`src/rtl/thread_scheduler_if.sv`:
```
// -----------------------------------------------------------------------------
// thread_scheduler_if
//
// Issue-side bundle between the thread scheduler and the operand-fetch stage.
//
//   pipeline_stall  fetch -> scheduler   downstream cannot accept an issue
//   ts_issue_valid  scheduler -> fetch   registered: an instruction issues
//   ts_thread_idx   scheduler -> fetch   registered selected thread
//   ts_thread_oh    scheduler -> fetch   one-hot of ts_thread_idx, zero if idle
//
// Modports: master = scheduler side, slave = operand-fetch side.
// -----------------------------------------------------------------------------
`ifndef THREADS_PER_CORE
`define THREADS_PER_CORE 4
`endif

interface thread_scheduler_if #(
    parameter int NUM_THREADS = `THREADS_PER_CORE
);
    localparam int IDX_W = $clog2(NUM_THREADS);

    logic                   pipeline_stall;
    logic                   ts_issue_valid;
    logic [IDX_W-1:0]       ts_thread_idx;
    logic [NUM_THREADS-1:0] ts_thread_oh;

    modport master (
        input  pipeline_stall,
        output ts_issue_valid,
        output ts_thread_idx,
        output ts_thread_oh
    );

    modport slave (
        output pipeline_stall,
        input  ts_issue_valid,
        input  ts_thread_idx,
        input  ts_thread_oh
    );
endinterface

```
`src/rtl/thread_scheduler.sv`:
```
// -----------------------------------------------------------------------------
// thread_scheduler
//
// Per-core issue scheduler. Tracks an IDLE/READY/SUSPENDED run state for each
// hardware thread and picks one runnable thread per cycle, round-robin, for
// the operand-fetch stage. The selection is registered and held under stall.
//
// Ports:
//   clk                  core clock
//   reset                asynchronous, active-high
//   issue_if (master)    pipeline_stall in; ts_issue_valid / ts_thread_idx /
//                        ts_thread_oh out (see thread_scheduler_if)
//   cr_thread_enable     per-thread enable from control registers
//   ifq_ready            per-thread instruction FIFO non-empty
//   suspend_en/_idx      dcache miss: suspend one thread
//   wake_bitmap          fill complete: wake these threads
//   rollback_en/_idx     rollback in progress for one thread
//   ts_suspended         per-thread SUSPENDED state
//   ts_starved           per-thread starvation watchdog flags
//
// Build option: define SCHED_WATCHDOG_EN to build the per-thread 8-bit
// starvation counters; otherwise ts_starved is tied to zero.
// -----------------------------------------------------------------------------
`ifndef THREADS_PER_CORE
`define THREADS_PER_CORE 4
`endif

module thread_scheduler #(
    parameter int NUM_THREADS = `THREADS_PER_CORE,
    localparam int IDX_W      = $clog2(NUM_THREADS)
) (
    input  logic                   clk,
    input  logic                   reset,
    thread_scheduler_if.master     issue_if,
    input  logic [NUM_THREADS-1:0] cr_thread_enable,
    input  logic [NUM_THREADS-1:0] ifq_ready,
    input  logic                   suspend_en,
    input  logic [IDX_W-1:0]       suspend_thread_idx,
    input  logic [NUM_THREADS-1:0] wake_bitmap,
    input  logic                   rollback_en,
    input  logic [IDX_W-1:0]       rollback_thread_idx,
    output logic [NUM_THREADS-1:0] ts_suspended,
    output logic [NUM_THREADS-1:0] ts_starved
);

    typedef enum logic [1:0] {
        ST_IDLE      = 2'd0,
        ST_READY     = 2'd1,
        ST_SUSPENDED = 2'd2
    } thread_state_e;

    thread_state_e          state_q [NUM_THREADS];
    thread_state_e          state_d [NUM_THREADS];

    logic [NUM_THREADS-1:0] suspend_vec;
    logic [NUM_THREADS-1:0] rollback_vec;
    logic [NUM_THREADS-1:0] ready_vec;
    logic [NUM_THREADS-1:0] candidates;

    logic                   sel_found;
    logic [IDX_W-1:0]       sel_idx;
    logic [IDX_W-1:0]       probe_idx;
    logic [NUM_THREADS-1:0] sel_oh;

    logic                   valid_q;
    logic [IDX_W-1:0]       idx_q;
    logic [NUM_THREADS-1:0] oh_q;
    logic [IDX_W-1:0]       last_q;

    wire                    stall = issue_if.pipeline_stall;

    // Decode the indexed suspend/rollback requests into per-thread masks.
    // NOTE: every always_comb output gets a default before any conditional
    // assignment, so no path can leave it unassigned and infer a latch.
    always_comb begin
        suspend_vec  = '0;
        rollback_vec = '0;
        if (suspend_en)  suspend_vec[suspend_thread_idx]   = 1'b1;
        if (rollback_en) rollback_vec[rollback_thread_idx] = 1'b1;
    end

    // Per-thread run-state FSM: next-state logic. Disable overrides all;
    // a suspend that coincides with a wake keeps the thread suspended.
    always_comb begin
        for (int t = 0; t < NUM_THREADS; t++) begin
            state_d[t] = state_q[t];
            if (!cr_thread_enable[t]) begin
                state_d[t] = ST_IDLE;
            end else begin
                unique case (state_q[t])
                    ST_IDLE:      state_d[t] = ST_READY;
                    ST_READY:     if (suspend_vec[t]) state_d[t] = ST_SUSPENDED;
                    ST_SUSPENDED: if (!suspend_vec[t] && wake_bitmap[t]) state_d[t] = ST_READY;
                    default:      state_d[t] = ST_IDLE;
                endcase
            end
        end
    end

    // NOTE: sequential state uses non-blocking assignments so every flop
    // samples the pre-edge values, independent of block ordering.
    always_ff @(posedge clk or posedge reset) begin
        if (reset) begin
            for (int t = 0; t < NUM_THREADS; t++) state_q[t] <= ST_IDLE;
        end else begin
            state_q <= state_d;
        end
    end

    always_comb begin
        ready_vec    = '0;
        ts_suspended = '0;
        for (int t = 0; t < NUM_THREADS; t++) begin
            ready_vec[t]    = (state_q[t] == ST_READY);
            ts_suspended[t] = (state_q[t] == ST_SUSPENDED);
        end
    end

    // A thread being suspended or rolled back this cycle must not issue.
    assign candidates = ready_vec & ifq_ready & cr_thread_enable
                      & ~rollback_vec & ~suspend_vec;

    // Round-robin: first candidate at or after last_q+1. The index wraps
    // naturally because NUM_THREADS is a power of two.
    always_comb begin
        sel_found = 1'b0;
        sel_idx   = '0;
        probe_idx = '0;
        for (int i = 0; i < NUM_THREADS; i++) begin
            probe_idx = last_q + IDX_W'(i + 1);
            if (!sel_found && candidates[probe_idx]) begin
                sel_found = 1'b1;
                sel_idx   = probe_idx;
            end
        end
        sel_oh          = '0;
        sel_oh[sel_idx] = sel_found;
    end

    // Issue register. A stall freezes the selection and the round-robin
    // pointer, but a rollback of the held thread still withdraws the issue.
    always_ff @(posedge clk or posedge reset) begin
        if (reset) begin
            valid_q <= 1'b0;
            idx_q   <= '0;
            oh_q    <= '0;
            last_q  <= IDX_W'(NUM_THREADS - 1);
        end else if (!stall) begin
            valid_q <= sel_found;
            oh_q    <= sel_oh;
            if (sel_found) begin
                idx_q  <= sel_idx;
                last_q <= sel_idx;
            end
        end else if (rollback_en && valid_q && (rollback_thread_idx == idx_q)) begin
            valid_q <= 1'b0;
            oh_q    <= '0;
        end
    end

    assign issue_if.ts_issue_valid = valid_q;
    assign issue_if.ts_thread_idx  = idx_q;
    assign issue_if.ts_thread_oh   = oh_q;

`ifdef SCHED_WATCHDOG_EN
    logic [7:0] starve_cnt_q [NUM_THREADS];

    // Counts non-stall cycles a thread was eligible but lost arbitration;
    // saturates at 255 and clears on issue or on leaving READY.
    always_ff @(posedge clk or posedge reset) begin
        if (reset) begin
            for (int t = 0; t < NUM_THREADS; t++) starve_cnt_q[t] <= 8'd0;
        end else begin
            for (int t = 0; t < NUM_THREADS; t++) begin
                if ((state_q[t] != ST_READY) ||
                    (!stall && sel_found && (sel_idx == IDX_W'(t)))) begin
                    starve_cnt_q[t] <= 8'd0;
                end else if (!stall && candidates[t] && (starve_cnt_q[t] != 8'hFF)) begin
                    starve_cnt_q[t] <= starve_cnt_q[t] + 8'd1;
                end
            end
        end
    end

    always_comb begin
        ts_starved = '0;
        for (int t = 0; t < NUM_THREADS; t++) ts_starved[t] = (starve_cnt_q[t] == 8'hFF);
    end
`else
    assign ts_starved = '0;
`endif

endmodule

```
`src/flat_wrapper.sv`:
```
// flat-port wrapper written by rule: the top's interface ports become plain ports
module thread_scheduler_flat 
#(
    parameter int NUM_THREADS = `THREADS_PER_CORE,
    localparam int IDX_W      = $clog2(NUM_THREADS)
)
  (clk, reset, cr_thread_enable, ifq_ready, suspend_en, suspend_thread_idx, wake_bitmap, rollback_en, rollback_thread_idx, ts_suspended, ts_starved, issue_if_pipeline_stall, issue_if_ts_issue_valid, issue_if_ts_thread_idx, issue_if_ts_thread_oh);
  thread_scheduler_if #(.NUM_THREADS(NUM_THREADS)) issue_if_i ();
  input  logic clk;
  input  logic reset;
  input  logic [NUM_THREADS-1:0] cr_thread_enable;
  input  logic [NUM_THREADS-1:0] ifq_ready;
  input  logic suspend_en;
  input  logic [IDX_W-1:0] suspend_thread_idx;
  input  logic [NUM_THREADS-1:0] wake_bitmap;
  input  logic rollback_en;
  input  logic [IDX_W-1:0] rollback_thread_idx;
  output logic [NUM_THREADS-1:0] ts_suspended;
  output logic [NUM_THREADS-1:0] ts_starved;
  input wire logic [$bits(issue_if_i.pipeline_stall)-1:0] issue_if_pipeline_stall;
  output wire logic [$bits(issue_if_i.ts_issue_valid)-1:0] issue_if_ts_issue_valid;
  output wire logic [$bits(issue_if_i.ts_thread_idx)-1:0] issue_if_ts_thread_idx;
  output wire logic [$bits(issue_if_i.ts_thread_oh)-1:0] issue_if_ts_thread_oh;
  assign issue_if_i.pipeline_stall = issue_if_pipeline_stall;
  assign issue_if_ts_issue_valid = issue_if_i.ts_issue_valid;
  assign issue_if_ts_thread_idx = issue_if_i.ts_thread_idx;
  assign issue_if_ts_thread_oh = issue_if_i.ts_thread_oh;
  thread_scheduler #(.NUM_THREADS(NUM_THREADS)) u_core (.clk(clk), .reset(reset), .issue_if(issue_if_i), .cr_thread_enable(cr_thread_enable), .ifq_ready(ifq_ready), .suspend_en(suspend_en), .suspend_thread_idx(suspend_thread_idx), .wake_bitmap(wake_bitmap), .rollback_en(rollback_en), .rollback_thread_idx(rollback_thread_idx), .ts_suspended(ts_suspended), .ts_starved(ts_starved));
endmodule
```
`config.mk`:
```
export PLATFORM = asap7
export DESIGN_NAME = thread_scheduler_flat
export DESIGN_NICKNAME = d
export VERILOG_FILES = /design/src/rtl/thread_scheduler_if.sv /design/src/rtl/thread_scheduler.sv /design/src/flat_wrapper.sv
export SDC_FILE = /design/constraint.sdc
export NUM_CORES = 1
export LEC_CHECK = 0
export BUFFER_PORTS_ARGS = -buffer_cell BUFx2_ASAP7_75t_R
export CORE_MARGIN = 2
export CORE_UTILIZATION = 45
export CORNER = TC
export DETAILED_ROUTE_END_ITERATION = 7
export PLACE_DENSITY = 0.71
export RECOVER_POWER = 50
export SLEW_MARGIN = 15
export SYNTH_ARGS = -nofsm -noshare
export SYNTH_HDL_FRONTEND = slang
export SYNTH_SLANG_ARGS = --single-unit
```
`constraint.sdc`:
```
# times in ps, capacitances in fF
create_clock -name clk -period 345 [get_ports clk]
set_input_delay 51.75 -clock clk [delete_from_list [all_inputs] [get_ports clk]]
set_output_delay 51.75 -clock clk [all_outputs]
set_load 2 [all_outputs]
```
==> results.py, run 1 <==
metrics = {
    "synthesis": {
        "yosysWarningCount": 1,
        "yosysUniqueCellTypes": 31,
        "synth_cells": 128,
        "synth.yosys.seq_area_share_pct": 39.0,
        "avgSynthCellArea_um2": 0.129,
        "ys_seq_elements": 17,
        "syn_area_um2": 16.5,
    },
    "sta": {
        "finalMaxSlewViolations": 0,
        "finClkSkew_ps": 3.28,
        "fin_tns_setup_ps": 0,
        "fin_ws_ps": 43.2,
        "hold_violations": 0,
        "fin_crit_sh_pct": 87.5,
        "max_freq_mhz": 3310,
        "setup_viol": 0,
        "worst_slew_pin_slew_ps": 154,
        "layout_min_cycle_time_ps": 302,
        "slew_headroom_pct": 51.9,
        "rsz0062_at_grt": "false",
    },
    "routing": {
        "firstDrtPassIters": 3,
        "vias": 1323,
        "drt_iter0_markers": 9,
        "drc": 0,
        "wl_m3_um": 181,
        "m4_length_um": 33,
        "routed_via_density": 6.01,
        "ant_nets": 0,
        "routed_wl_um": 368,
        "wl_per_cell_um": 1.67,
        "wl_m2_um": 129,
    },
    "floorplanning": {
        "die_width_um": 10.1,
        "coreArea_um2": 34.0,
        "initial_utilization_pct": 48.6,
        "die_y_um": 10.1,
        "die_area_um2": 101,
        "rows": 21,
        "ios": 36,
    },
    "global_route": {
        "groute.layer.m3.usage_pct": 9.56,
        "grt_max_degree": 18,
        "grt_pass1_wl_um": 588,
        "gr-usage-all-layers_pct": 4.51,
        "m4_usage_pct": 2.17,
        "grt_pass1_vias": 1273,
        "grtUsagem2_pct": 8.64,
        "grt.overflow.total": 0,
        "grt.busiest_layer": "M3",
    },
    "final_layout": {
        "fin_nets": 200,
        "final_cell_mix": "BUFx2, INVx1, DFFASRHQNx1, TIEHIx1, AND2x2",
        "nFillCells": 191,
        "antenna_cells": 0,
        "areaGrowthSynthToFinish_pct": 26.2,
        "layout_commonest_cell": "BUFx2",
        "drive_gt1_share_pct": 37.1,
    },
    "power": {
        "leakagePower_nw": 14.0,
        "power_mw": 0.148,
        "irDropWorstVdd_mv": 1.67,
        "power.density_nw_per_um2": 7080,
    },
    "place": {
        "port_buffers": 31,
        "hpwl_um": 317,
        "dp_worst_setup_slack_ps": 27.8,
        "place.gp.congestion": 0.499,
    },
    "critical_path": {
        "cp-start-kind": "flop",
        "cp.required_ps": 372,
        "path_max_fanout": 4,
        "cp.arrival_ps": 329,
        "end_kind": "flop",
        "criticalPathCategory": "reg -> reg",
    },
    "cts": {
        "cts_buffers": 3,
        "clk_latency_ps": 46,
        "clkSinkCount": 17,
        "path_clk_slew_ps": 34,
        "holdBufCountCts": 0,
        "cts_root_buf": "BUFx2",
        "cts_tree": "done",
        "cts_resized": 0,
        "htreeDepth": 1,
        "clock_path_buffers": 2,
        "cts_setup_buffers": 0,
    },
    "flow_run": {
        "drv_cap": 0,
    },
    "status": {
        "status": "finished, final reports clean",
    },
    "hold_path": {
        "hold_class": "in -> reg",
    },
}
Yosys cell counts:
| cell type | number | area [um^2] |
|---|---|---|
| OAI21x1 | 4 | 0.467 |
| NAND3x1 | 2 | 0.321 |
| OA31x2 | 1 | 0.219 |
| NOR2x1 | 6 | 0.525 |
| OR3x2 | 3 | 0.306 |
| OR2x2 | 2 | 0.175 |
| AND3x1 | 9 | 0.787 |
| TIEHIx1 | 1 | 0.0437 |
| AO31x2 | 1 | 0.233 |
| OR3x1 | 6 | 0.525 |
| OA211x2 | 2 | 0.233 |
| OR4x2 | 1 | 0.117 |
| AO22x1 | 4 | 0.525 |
| DFFASRHQNx1 | 17 | 6.44 |
| NAND2x1 | 5 | 0.437 |
| AO32x1 | 2 | 0.233 |
| AND4x2 | 1 | 0.117 |
| AO221x2 | 1 | 0.160 |
| OAI22x1 | 3 | 0.437 |
| AND3x2 | 1 | 0.102 |
| AO21x1 | 3 | 0.262 |
| AND4x1 | 1 | 0.102 |
| INVx1 | 25 | 1.09 |
| OR4x1 | 2 | 0.204 |
| BUFx2 | 4 | 0.292 |
| XNOR2x2 | 2 | 0.321 |
| AOI221x1 | 1 | 0.204 |
| AND2x2 | 11 | 0.962 |
| OA21x2 | 5 | 0.510 |
| TIELOx1 | 1 | 0.0437 |
| OR5x1 | 1 | 0.117 |
critical path: stages (launching register included):
cell	delay, ps
DFFASRHQNx1	72
INVx1	16
OR5x1	51
OR2x2	29
OA211x2	38
OR4x2	57
OAI22x1	20
flip-flops by register name, indices dropped and copies added (netlist names):
signal                          cells
u_core.issue_if.ts_thread_oh        4
u_core.issue_if.ts_thread_idx       2
u_core.last_q                       2
u_core.issue_if.ts_issue_valid      1
u_core.state_q                      8
per-layer routing:
layer / part of all wire, % / vias up
M1: - / 511
M2: 35 / 714
M3: 49 / 73
M4: 9.0 / 25
M5: 6.5 / 0
M6: 0 / 0
M7: 0 / -
power breakdown:
part	internal [mW]	switching [mW]	leakage, nW
combinational	0.0268	0.0279	11.0
clock	0.0104	0.0208	0.307
sequential	0.0534	0.00828	2.75
logic make-up (layout without fill, tap and decap cells):
family                    after synthesis  in the layout  synth area share, %
and+or+nand+nor                        51             51                 29.0
buffers and inverters                  29             60                 8.38
AOI/OAI and AO/OA                      27             27                 21.1
DFF                                    17             17                 39.0
other                                   2             21                0.530
xor gates and xnor gates                2              2                 1.94
worst paths after layout:
check / depth (start not counted) / endpoint / startpoint / slack (ps)
worst min register to register: 1 / u_core.issue_if.ts_thread_oh[3] / u_core.issue_if.ts_thread_oh[3] / 57
worst min-delay path: 2 / u_core.state_q[2] / cr_thread_enable[2] / 19
min in group asynchronous: 2 / u_core.state_q[0] / reset / 35
worst max-delay path: 6 / u_core.issue_if.ts_thread_oh[2] / u_core.state_q[1] / 43
worst max register to register: 6 / u_core.issue_if.ts_thread_oh[2] / u_core.state_q[1] / 43
max in group asynchronous: 2 / u_core.last_q[1] / reset / 241
area by class of cell:
| type | count | area, um^2 | area share [%] |
|---|---|---|---|
| well taps | 42 | 1.22 | 5.87 |
| multi-input cells | 80 | 8.60 | 41.3 |
| clock buffers | 3 | 0.219 | 1.05 |
| flip-flops and latches | 17 | 6.44 | 30.9 |
| tie cells | 21 | 0.919 | 4.41 |
| repair buffers | 31 | 2.26 | 10.8 |
| inverters | 25 | 1.09 | 5.24 |
| clock inverters | 1 | 0.0875 | 0.420 |
per-stage QoR:
stage	area, um^2	hold WS (ps)	std cells	util (%)
after floorplan	17.4	54.7	147	-
after global placement	20.5	57.5	216	60.4
after detailed placement	20.5	58.2	216	60.4
after CTS	20.8	18.8	220	61.3
after global routing	20.8	17.1	220	61.3
final	20.8	19.0	220	61.3
(Power assumes the default switching activity.)
==> run 2, diff against run 1 <==
CORE_ASPECT_RATIO = 1.25   (was unset)
SKIP_CTS_REPAIR_TIMING = 1   (was unset)
==> run 2 against run 1 <==
- register-to-register slack lost 4 ps
- total power shrank 0.84%
- clock power shrank 2%
- final cell count grew 2.7%
- via count shrank 5.4%
- sequential power is essentially flat
- clock-buffer cell count is the same
- critical path depth is the same
- critical endpoint unchanged
==> results.py, run 2 (synthesis gave the netlist of run 1 again) <==
metrics = {
    "status": {
        "status": "finished, final reports clean",
    },
    "cts": {
        "clk_latency_ps": 47,
        "cts_tree": "done",
        "path_clk_slew_ps": 35,
        "htreeDepth": 1,
        "cts_root_buf": "BUFx2",
        "clock_path_buffers": 2,
        "cts_buffers": 3,
        "clkSinkCount": 17,
    },
    "routing": {
        "routed_wl_um": 356,
        "drc": 0,
        "routed_via_density": 5.54,
        "ant_nets": 0,
        "firstDrtPassIters": 4,
        "wl_per_cell_um": 1.58,
        "drt_iter0_markers": 21,
        "vias": 1252,
    },
    "final_layout": {
        "fin_nets": 200,
        "nFillCells": 228,
        "final_cell_mix": "BUFx2, INVx1, DFFASRHQNx1, TIEHIx1, AND2x2",
        "regMostFlops": "u_core.state_q",
        "drive_gt1_share_pct": 37.1,
        "largest_reg_flops": 8,
        "areaGrowthSynthToFinish_pct": 27.3,
        "antenna_cells": 0,
        "final_cells": 226,
        "layout_commonest_cell": "BUFx2",
    },
    "sta": {
        "setup_viol": 0,
        "layout_min_cycle_time_ps": 305,
        "fin_crit_sh_pct": 88.5,
        "max_freq_mhz": 3270,
        "hold_violations": 0,
        "fin_ws_ps": 39.6,
        "slew_headroom_pct": 52.7,
        "fin_tns_setup_ps": 0,
        "finalMaxSlewViolations": 0,
        "rsz0062_at_grt": "false",
        "whs_ps": 18.0,
        "finClkSkew_ps": 4.87,
        "worst_slew_pin_slew_ps": 151,
    },
    "global_route": {
        "grt_max_degree": 18,
        "grt_pass1_vias": 1228,
        "gr-usage-all-layers_pct": 4.35,
        "grt.overflow.total": 0,
        "grt_pass1_wl_um": 563,
    },
    "critical_path": {
        "cp_top_family": "simple AND/OR/NAND/NOR gates",
        "cp.arrival_ps": 333,
        "cp.required_ps": 372,
        "path_max_fanout": 4,
        "cpPeakStageDelay_ps": 74,
        "cpMaxStageDelayCell": "DFFASRHQNx1",
        "cp-start-kind": "flop",
        "critPathBufInv": 1,
        "criticalPathCategory": "reg -> reg",
        "end_kind": "flop",
        "crit_chain": "INVx1 -> OR5x1 -> OR2x2 -> OA211x2 -> OR4x2 -> OAI22x1",
    },
    "floorplanning": {
        "die_area_um2": 101,
        "ios": 36,
        "initial_utilization_pct": 47.7,
        "rows": 24,
        "coreArea_um2": 34.6,
        "die_y_um": 10.8,
        "die_width_um": 9.42,
    },
    "place": {
        "dp_worst_setup_slack_ps": 26.2,
        "hpwl_um": 317,
        "dp.cells": 222,
        "place.gp.congestion": 0.537,
        "port_buffers": 31,
    },
    "hold_path": {
        "hold_class": "in -> reg",
    },
    "power": {
        "power_mw": 0.146,
        "power.density_nw_per_um2": 6960,
        "irDropWorstVdd_mv": 3.25,
        "leakagePower_nw": 14.0,
    },
    "flow_run": {
        "drv_cap": 0,
    },
}
run 2: cell counts in the layout (fill, tap and decap cells not counted):
Identical to the previous run, type by type.
run 2: layout make-up:
class	instances	area [um^2]	share of cell area, %
inverters	25	1.09	5.20
flip-flops and latches	17	6.44	30.7
multi-input cells	80	8.60	40.9
clock buffers	3	0.219	1.04
well taps	48	1.40	6.66
tie cells	21	0.919	4.37
repair buffers	31	2.26	10.7
clock inverters	1	0.0875	0.416
run 2: routing by layer:
| layer | track usage, % | routed length, um |
|---|---|---|
| M7 | 0 | 0 |
| M6 | 0 | 0 |
| M5 | 2.34 | 31 |
| M4 | 2.09 | 30 |
| M3 | 9.44 | 186 |
| M2 | 7.22 | 108 |
run 2: worst paths after layout:
kind | endpoint | start | slack, ps | cells after the start
min reg2reg | u_core.issue_if.ts_thread_oh[3] | u_core.issue_if.ts_thread_oh[3] | 56 | 1
max reg2reg | u_core.issue_if.ts_thread_oh[2] | u_core.state_q[1] | 40 | 6
max | u_core.issue_if.ts_thread_oh[2] | u_core.state_q[1] | 40 | 6
max in group asynchronous | u_core.last_q[0] | reset | 240 | 2
min in group asynchronous | u_core.state_q[2] | reset | 32 | 2
min | u_core.state_q[2] | cr_thread_enable[2] | 18 | 2
run 2: power breakdown:
part	internal (mW)	total (mW)	switching, mW
clock network	0.0104	0.0307	0.0202
registers	0.0534	0.0618	0.00838
logic	0.0267	0.0539	0.0272
run 2: per-stage QoR:
| stage | cell area, um^2 | util (%) |
|---|---|---|
| 4_1_cts | 21.0 | 60.7 |
| 5_1_grt | 21.0 | 60.7 |
| 2_1_floorplan | 17.4 | - |
| 3_3_place_gp | 20.7 | 59.8 |
| 6_report | 21.0 | 60.7 |
| 3_5_place_dp | 20.7 | 59.8 |
==> run 3, diff against run 2 <==
CORE_UTILIZATION = 40   (was 45)
PLACE_DENSITY = unset   (was 0.71)
clock period = 370 ps   (was 345 ps; I/O delays follow)
==> run 3 against run 2 <==
- final cell count up 1.8%
- die area up 7.4%
- combinational power fell by 6.7%
- clock-buffer cell count rose by 1
- routed wire length shrank 1.7%
- critical endpoint is now u_core.issue_if.ts_thread_oh[3]
- largest power group unchanged
==> results.py, run 3 (synthesis gave the netlist of run 1 again) <==
metrics = {
    "routing": {
        "drt_iter0_markers": 18,
        "firstDrtPassIters": 3,
        "routed_via_density": 5.39,
        "vias": 1240,
        "routed_wl_um": 350,
        "wl_per_cell_um": 1.52,
        "drc": 0,
        "ant_nets": 0,
    },
    "global_route": {
        "grt_max_degree": 18,
        "grt_pass1_vias": 1224,
        "grt_pass1_wl_um": 575,
        "gr-usage-all-layers_pct": 4.00,
        "grt.overflow.total": 0,
    },
    "cts": {
        "clkSinkCount": 17,
        "clk_latency_ps": 45,
        "path_clk_slew_ps": 32,
        "htreeDepth": 1,
        "cts_buffers": 3,
        "cts_root_buf": "BUFx2",
        "cts_tree": "done",
        "clock_path_buffers": 2,
    },
    "final_layout": {
        "largest_reg_flops": 8,
        "areaGrowthSynthToFinish_pct": 28.5,
        "final_cell_mix": "BUFx2, INVx1, DFFASRHQNx1, TIEHIx1, AND2x2",
        "antenna_cells": 0,
        "layout_commonest_cell": "BUFx2",
        "nFillCells": 243,
        "fin_nets": 200,
        "regMostFlops": "u_core.state_q",
        "drive_gt1_share_pct": 36.0,
        "regArea_um2": 6.44,
        "multiInputGateArea_um2": 8.57,
    },
    "critical_path": {
        "criticalPathCategory": "reg -> reg",
        "cpMaxStageDelayCell": "DFFASRHQNx1",
        "crit_chain": "INVx1 -> OR5x1 -> OR2x2 -> OA211x2 -> OR4x2 -> OAI22x1",
        "cp.arrival_ps": 326,
        "path_max_fanout": 4,
        "cpPeakStageDelay_ps": 71,
        "cp-start-kind": "flop",
        "end_kind": "flop",
        "cp.required_ps": 397,
    },
    "floorplanning": {
        "ios": 36,
        "die_y_um": 11.2,
        "die_width_um": 9.75,
        "die_area_um2": 109,
        "initial_utilization_pct": 41.5,
        "coreArea_um2": 39.8,
        "rows": 26,
    },
    "flow_run": {
        "drv_cap": 0,
    },
    "sta": {
        "setup_viol": 0,
        "finalMaxSlewViolations": 0,
        "layout_min_cycle_time_ps": 299,
        "slew_headroom_pct": 52.6,
        "finClkSkew_ps": 3.80,
        "max_freq_mhz": 3340,
        "fin_crit_sh_pct": 80.9,
        "whs_ps": 24.3,
        "fin_tns_setup_ps": 0,
        "hold_violations": 0,
        "rsz0062_at_grt": "false",
        "worst_slew_pin_slew_ps": 152,
    },
    "place": {
        "hpwl_um": 307,
        "place.gp.congestion": 0.503,
        "port_buffers": 31,
    },
    "status": {
        "status": "finished, final reports clean",
    },
    "power": {
        "irDropWorstVdd_mv": 4.45,
        "power.density_nw_per_um2": 6840,
        "leakagePower_nw": 14.2,
    },
    "hold_path": {
        "hold_class": "in -> reg",
    },
}
-- run 3: changes by cell type in the layout (fill, tap and decap cells not counted) --
cell	delta
OR3x1	+2
OR3x2	-2
INVx4	-1
BUFx10	+1
-- run 3: path summary, 6_finish.rpt --
kind | slack, ps | endpoint | cells past startpoint | from
worst max-delay path | 71 | u_core.issue_if.ts_thread_oh[3] | 6 | u_core.state_q[1]
worst min-delay path | 24 | u_core.state_q[2] | 2 | cr_thread_enable[2]
worst max register to register | 71 | u_core.issue_if.ts_thread_oh[3] | 6 | u_core.state_q[1]
worst min register to register | 57 | u_core.issue_if.ts_thread_oh[3] | 1 | u_core.issue_if.ts_thread_oh[3]
max in group asynchronous | 260 | u_core.last_q[0] | 2 | reset
min in group asynchronous | 40 | u_core.state_q[4] | 2 | reset
-- run 3: layer usage --
layer | up-vias | GRT usage [%] | wire (um)
M5 | 0 | 1.54 | 20
M6 | 0 | 0 | 0
M1 | 511 | - | -
M3 | 58 | 8.23 | 173
M7 | - | 0 | 0
M4 | 24 | 2.06 | 30
M2 | 647 | 7.57 | 124
-- run 3: through the flow --
| stage | util (%) | setup WS [ps] | power, mW | instances | instance area [um^2] |
|---|---|---|---|---|---|
| CTS | 53.4 | 70.2 | 0.147 | 230 | 21.3 |
| floorplan | - | 79.1 | 0.0961 | 147 | 17.4 |
| global route | 53.3 | 62.1 | 0.152 | 230 | 21.2 |
| finish | 53.3 | 70.5 | 0.145 | 230 | 21.2 |
| global placement | 52.3 | 48.8 | 0.109 | 226 | 20.8 |
| detailed placement | 52.3 | 47.3 | 0.110 | 226 | 20.8 |
-- run 3: where the power goes --
part	switching (mW)	internal, mW
sequential	0.00752	0.0499
combinational	0.0254	0.0249
clock	0.0178	0.0197
-- run 3: cell type report --
type	count	share of cell area (%)
multi-input combinational	80	40.4
sequential	17	30.4
timing repair buffer	31	10.6
tap	52	7.14
inverter	25	5.15
tie	21	4.33
clock buffer	4	1.99
-- run 3: critical path: cells and delay by family, from the launching register on --
family                 cells  cell delay (ps)
AND/OR/NAND/NOR            3              138
flip-flops                 1               71
AO/OA/AOI/OAI              2               58
buffers and inverters      1               15
